### src/rtl/tblink_rpc_host.sv
// Host-side RPC link: sends one command byte per request and decodes the
// controller's response stream (event header, or data header plus data byte).
module tblink_rpc_host #(
   parameter int unsigned TIMEOUT = 200
) (
   input  logic       clock,
   input  logic       reset,
   input  logic       req_valid,
   output logic       req_ready,
   input  logic [1:0] req_op,
   input  logic [5:0] req_cnt,
   output logic       c_valid,
   input  logic       c_ready,
   output logic [7:0] c_dat,
   input  logic       r_valid,
   output logic       r_ready,
   input  logic [7:0] r_dat,
   output logic       done,
   output logic       done_kind,
   output logic [7:0] done_data,
   output logic       err,
   output logic       busy
);

   typedef enum logic [1:0] {
      IDLE      = 2'd0,
      SEND      = 2'd1,
      WAIT_HDR  = 2'd2,
      WAIT_DATA = 2'd3
   } state_t;

   localparam logic [7:0] TIMEOUT_LAST = 8'(TIMEOUT - 1);

   state_t     state_r, state_s;
   logic [7:0] cmd_r, cmd_s;
   logic [7:0] wait_cnt_r, wait_cnt_s;
   logic       done_r, done_s;
   logic       done_kind_r, done_kind_s;
   logic [7:0] done_data_r, done_data_s;
   logic       err_r, err_s;

   // Next-state, command capture, wait counter and completion pulses
   always_comb begin
      state_s     = state_r;
      cmd_s       = cmd_r;
      wait_cnt_s  = 8'd0;
      done_s      = 1'b0;
      done_kind_s = 1'b0;
      done_data_s = 8'h00;
      err_s       = 1'b0;
      case (state_r)
         IDLE: begin
            if (req_valid) begin
               cmd_s = {req_cnt, req_op};
               if (req_op[1] == 1'b0) begin
                  state_s = SEND;
               end else begin
                  err_s = 1'b1;
               end
            end else begin
               state_s = IDLE;
            end
         end
         SEND: begin
            if (c_ready) begin
               state_s = WAIT_HDR;
            end else begin
               state_s = SEND;
            end
         end
         WAIT_HDR: begin
            // A byte arriving on the last allowed cycle beats the timeout
            if (r_valid) begin
               case (r_dat)
                  8'h00: state_s = WAIT_DATA;
                  8'h01: begin
                     done_s      = 1'b1;
                     done_kind_s = 1'b1;
                     state_s     = IDLE;
                  end
                  default: begin
                     err_s   = 1'b1;
                     state_s = IDLE;
                  end
               endcase
            end else if (wait_cnt_r == TIMEOUT_LAST) begin
               err_s   = 1'b1;
               state_s = IDLE;
            end else begin
               wait_cnt_s = wait_cnt_r + 8'd1;
            end
         end
         WAIT_DATA: begin
            if (r_valid) begin
               done_s      = 1'b1;
               done_data_s = r_dat;
               state_s     = IDLE;
            end else if (wait_cnt_r == TIMEOUT_LAST) begin
               err_s   = 1'b1;
               state_s = IDLE;
            end else begin
               wait_cnt_s = wait_cnt_r + 8'd1;
            end
         end
         default: state_s = IDLE;
      endcase
   end

   // State and output registers
   always_ff @(posedge clock or posedge reset) begin
      if (reset) begin
         state_r     <= IDLE;
         cmd_r       <= 8'h00;
         wait_cnt_r  <= 8'd0;
         done_r      <= 1'b0;
         done_kind_r <= 1'b0;
         done_data_r <= 8'h00;
         err_r       <= 1'b0;
      end else begin
         state_r     <= state_s;
         cmd_r       <= cmd_s;
         wait_cnt_r  <= wait_cnt_s;
         done_r      <= done_s;
         done_kind_r <= done_kind_s;
         done_data_r <= done_data_s;
         err_r       <= err_s;
      end
   end

   assign req_ready = (state_r == IDLE);
   assign busy      = (state_r != IDLE);
   assign c_valid   = (state_r == SEND);
   assign c_dat     = (state_r == SEND) ? cmd_r : 8'h00;
   assign r_ready   = (state_r == WAIT_HDR) || (state_r == WAIT_DATA);
   assign done      = done_r;
   assign done_kind = done_kind_r;
   assign done_data = done_data_r;
   assign err       = err_r;

endmodule

### config.mk
export PLATFORM = asap7
export DESIGN_NAME = tblink_rpc_host
export DESIGN_NICKNAME = d
export VERILOG_FILES = /design/src/rtl/tblink_rpc_host.sv
export SDC_FILE = /design/constraint.sdc
export NUM_CORES = 1
export LEC_CHECK = 0
export ABC_AREA = 1
export BUFFER_PORTS_ARGS = -buffer_cell BUFx2_ASAP7_75t_R
export CORE_ASPECT_RATIO = 0.5
export CORE_MARGIN = 2.5
export CORE_UTILIZATION = 40
export CORNER = BC
export DETAILED_ROUTE_END_ITERATION = 7
export GPL_TIMING_DRIVEN = 0
export HOLD_SLACK_MARGIN = 5.0
export MAX_ROUTING_LAYER = M5
export SETUP_SLACK_MARGIN = 2.0
export SLEW_MARGIN = 20
export SYNTH_ARGS = -nofsm -noshare
export SYNTH_HDL_FRONTEND = slang
export SYNTH_SLANG_ARGS = --single-unit
### constraint.sdc
# times in ps, capacitances in fF
create_clock -name clock -period 390 [get_ports clock]
set_clock_uncertainty 5 [all_clocks]
set_input_delay 78 -clock clock [delete_from_list [all_inputs] [get_ports clock]]
set_output_delay 78 -clock clock [all_outputs]
set_load 5 [all_outputs]
==> flow_summary.json <==
{
  "post_synthesis_cell_type_count": 24,
  "postCtsHoldBufs": 0,
  "h-tree-depth": 2,
  "mappedNetlistArea_um2": 22.5,
  "critical_path_peak_fanout": 10,
  "die_width_um": 15.6,
  "unrepaired_setup_endpoints_after_global_routing": "no",
  "m4_length_um": 62,
  "crit_family": "buffers and inverters",
  "postSynth.asyncResetShare_pct": 100,
  "synthesized_area_fraction_occupied_by_xor_and_xnor_cells_pct": 0.714,
  "floorplan.rows": 18,
  "totalWireLength_um": 437,
  "final_critical_path_setup_slack_ps": 137,
  "track_usage_pct": 4.51,
  "fraction_of_the_yosys_area_taken_by_sequential_cells_pct": 48.9,
  "detailedRoute.firstIterationViolations": 33,
  "routed_wire_length_per_instance_um": 1.63,
  "cts-root-buf": "BUFx2_ASAP7_75t_R",
  "post-cts-setup-buffer-count": 0,
  "flops_latches_synth": 29,
  "crit_path_start_kind": "flop",
  "numPortBuffers": 43,
  "drt_pre_antenna_iters": 3,
  "final_setup_vio_count": 0,
  "min_path_type": "flop to flop",
  "crit_path_cell_trace": "BUFx6f, INVx3, NAND2x2, NOR2x1, BUFx2",
  "core_um2": 51.2,
  "area_growth_pct": 28.3,
  "design.portCount": 44,
  "drv_cap": 0,
  "vias": 1419,
  "hold_viol_final": 0,
  "critPathArrivalTime_ps": 170,
  "cts-resized-gates": 0,
  "yosys.area_share.adder_pct": 0,
  "via_count_of_the_first_global_routing_pass": 1404,
  "timing.final.crit_share_pct": 64.8,
  "powerDensity_mw_per_mm2": 15100,
  "worst_r2r_setup_slack_ps": 228,
  "grt_pass1_wl_um": 695,
  "drc_errors": 0,
  "synth_top_area_share_pct": 48.9,
  "timing.fmax_mhz": 3960,
  "cts-buffers-inserted": 5,
  "cp.buffers_inverters": 3,
  "yosysTopAreaCell": "DFFASRHQNx1_ASAP7_75t_R",
  "critPathKind": "flop to output pin",
  "final_net_count": 252,
  "run_status": "finished, final reports clean",
  "drt-m2-wl_um": 149,
  "grt_overflow_total": 0,
  "dieArea_um2": 161,
  "grt_max_degree": 30,
  "ys.flop_type": "DFFASRHQNx1_ASAP7_75t_R",
  "synth_simple_gate_area_share_pct": 32.1,
  "vdd.ir_drop.worst_v": 0.00492,
  "vias_per_cell": 5.29,
  "cts_num_sinks": 29,
  "timing_worst_slew_pin_value_ps": 185,
  "synth_compound_area_share_pct": 9.21,
  "largest_family_of_logic_cells_by_synthesized_area": "simple AND/OR/NAND/NOR gates",
  "place_worst_setup_slack_ps": 179,
  "final_core_util_pct": 56.3,
  "yosysWarnings": 1,
  "timing.max_slew.rel_slack_pct": 42.2,
  "fin_crit_ps": 253,
  "hpwlAfterDp_um": 368,
  "synth_cells": 153,
  "route.m3.wl_um": 199,
  "antenna-diode-count": 0,
  "floorplan.initialDensity_pct": 43.9,
  "worst_setup_path_end_kind": "output pin",
  "syn_avg_cell_area_um2": 0.147,
  "gp_congestion": 0.560,
  "critical_path.slowest_cell": "DFFASRHQNx1_ASAP7_75t_R",
  "final_max_slew_viol_count": 0,
  "deepest_clock_path_buffer_count": 2,
  "die_height_um": 10.3,
  "clock_latency_ps": 36,
  "hold-worst-slack_ps": 44.2,
  "max_stage_delay_ps": 44,
  "wp_data_required_ps": 307,
  "fillerInstances": 318,
  "proportion_of_layout_cells_with_a_drive_suffix_above_1_pct": 37.1,
  "tritoncts": "done",
  "clkTransAtPathRegs_ps": 21,
  "highest_layer": "M5",
  "antenna_violating_nets_post_route": 0,
  "leakage_nw": 13.6,
  "synth.area.top_cells": "DFFASRHQNx1_ASAP7_75t_R (49%), NOR2x1_ASAP7_75t_R (11%), NAND2x1_ASAP7_75t_R (4.7%)",
  "tns_ps": 0
}
## cell type report
| class | instances | area [um2] | share of cell area (%) |
|---|---|---|---|
| repair buffers | 43 | 3.13 | 10.9 |
| inverters | 28 | 1.55 | 5.36 |
| flip-flops and latches | 29 | 11.0 | 38.1 |
| tie cells | 29 | 1.27 | 4.40 |
| clock buffers | 8 | 0.948 | 3.29 |
| multi-input cells | 92 | 9.45 | 32.8 |
| plain buffers | 3 | 0.437 | 1.52 |
| well taps | 36 | 1.05 | 3.64 |
## cells in the mapped netlist, types with 2 or more instances
master,count
DFFASRHQNx1_ASAP7_75t_R,29
NOR2x1_ASAP7_75t_R,29
INVx1_ASAP7_75t_R,21
NAND2x1_ASAP7_75t_R,12
AND2x2_ASAP7_75t_R,10
AO21x1_ASAP7_75t_R,9
AOI21x1_ASAP7_75t_R,6
AND3x1_ASAP7_75t_R,5
NAND2x2_ASAP7_75t_R,5
NOR2x2_ASAP7_75t_R,4
BUFx6f_ASAP7_75t_R,3
INVx3_ASAP7_75t_R,3
INVx4_ASAP7_75t_R,3
NAND3x1_ASAP7_75t_R,2
OA21x2_ASAP7_75t_R,2
OAI21x1_ASAP7_75t_R,2
## path summary, 6_finish.rpt
| path | startpoint | to | cells past startpoint |
|---|---|---|---|
| min | state_r[0] | done | 2 |
| max | state_r[0] | c_dat[0] | 5 |
| min in group asynchronous | reset | cmd_r[5] | 2 |
| min reg2reg | state_r[0] | done | 2 |
| max reg2reg | wait_cnt_r[0] | wait_cnt_r[7] | 6 |
| max in group asynchronous | reset | wait_cnt_r[0] | 2 |
## worst reg2reg max path, stage by stage, from the launching register on
cell	delay (ps)
DFFASRHQNx1_ASAP7_75t_R	54
NOR2x2_ASAP7_75t_R	21
INVx4_ASAP7_75t_R	12
NOR2x2_ASAP7_75t_R	10
AOI21x1_ASAP7_75t_R	21
INVx3_ASAP7_75t_R	15
AOI21x1_ASAP7_75t_R	12
## placed cells by master (no fill, tap or decap), drive strengths merged
master,instances
AND2,11
AND3,5
AO21,9
AOI21,6
AOI22,1
BUF,54
DFFASRHQN,29
INV,28
NAND2,17
NAND3,3
NOR2,33
NOR3,1
OA21,2
OAI21,2
OR2,1
TIEHI,29
XOR2,1
## cells by family after synthesis
family,after synthesis
AO/OA/AOI/OAI,20
XOR/XNOR,1
buffers and inverters,31
flip-flops,29
other,1
AND/OR/NAND/NOR,71
## per-layer routing
layer | up-vias | track usage, %
M7 | - | -
M6 | 0 | -
M5 | 0 | 1.41
M4 | 33 | 3.39
M3 | 60 | 6.29
M2 | 744 | 6.13
M1 | 582 | -
## state kept, by name, summed over array words and instances (netlist names)
register    count
cmd_r           8
done_data       8
wait_cnt_r      8
state_r         2
done            1
done_kind       1
err             1
## report_power, final
part           internal (W)   total, W  switching (W)
combinational     0.0000780   0.000205       0.000127
sequential         0.000114   0.000132      0.0000180
clock             0.0000574  0.0000970      0.0000397
## stage by stage
step / power, W / cells / area (um2)
after floorplan: 0.000299 / 181 / 23.7
after global placement: 0.000342 / 260 / 27.9
after detailed placement: 0.000343 / 260 / 27.9
after CTS: 0.000439 / 268 / 28.8
after global routing: 0.000451 / 268 / 28.8
final: 0.000434 / 268 / 28.8
Power figures use the tool's default switching activity.
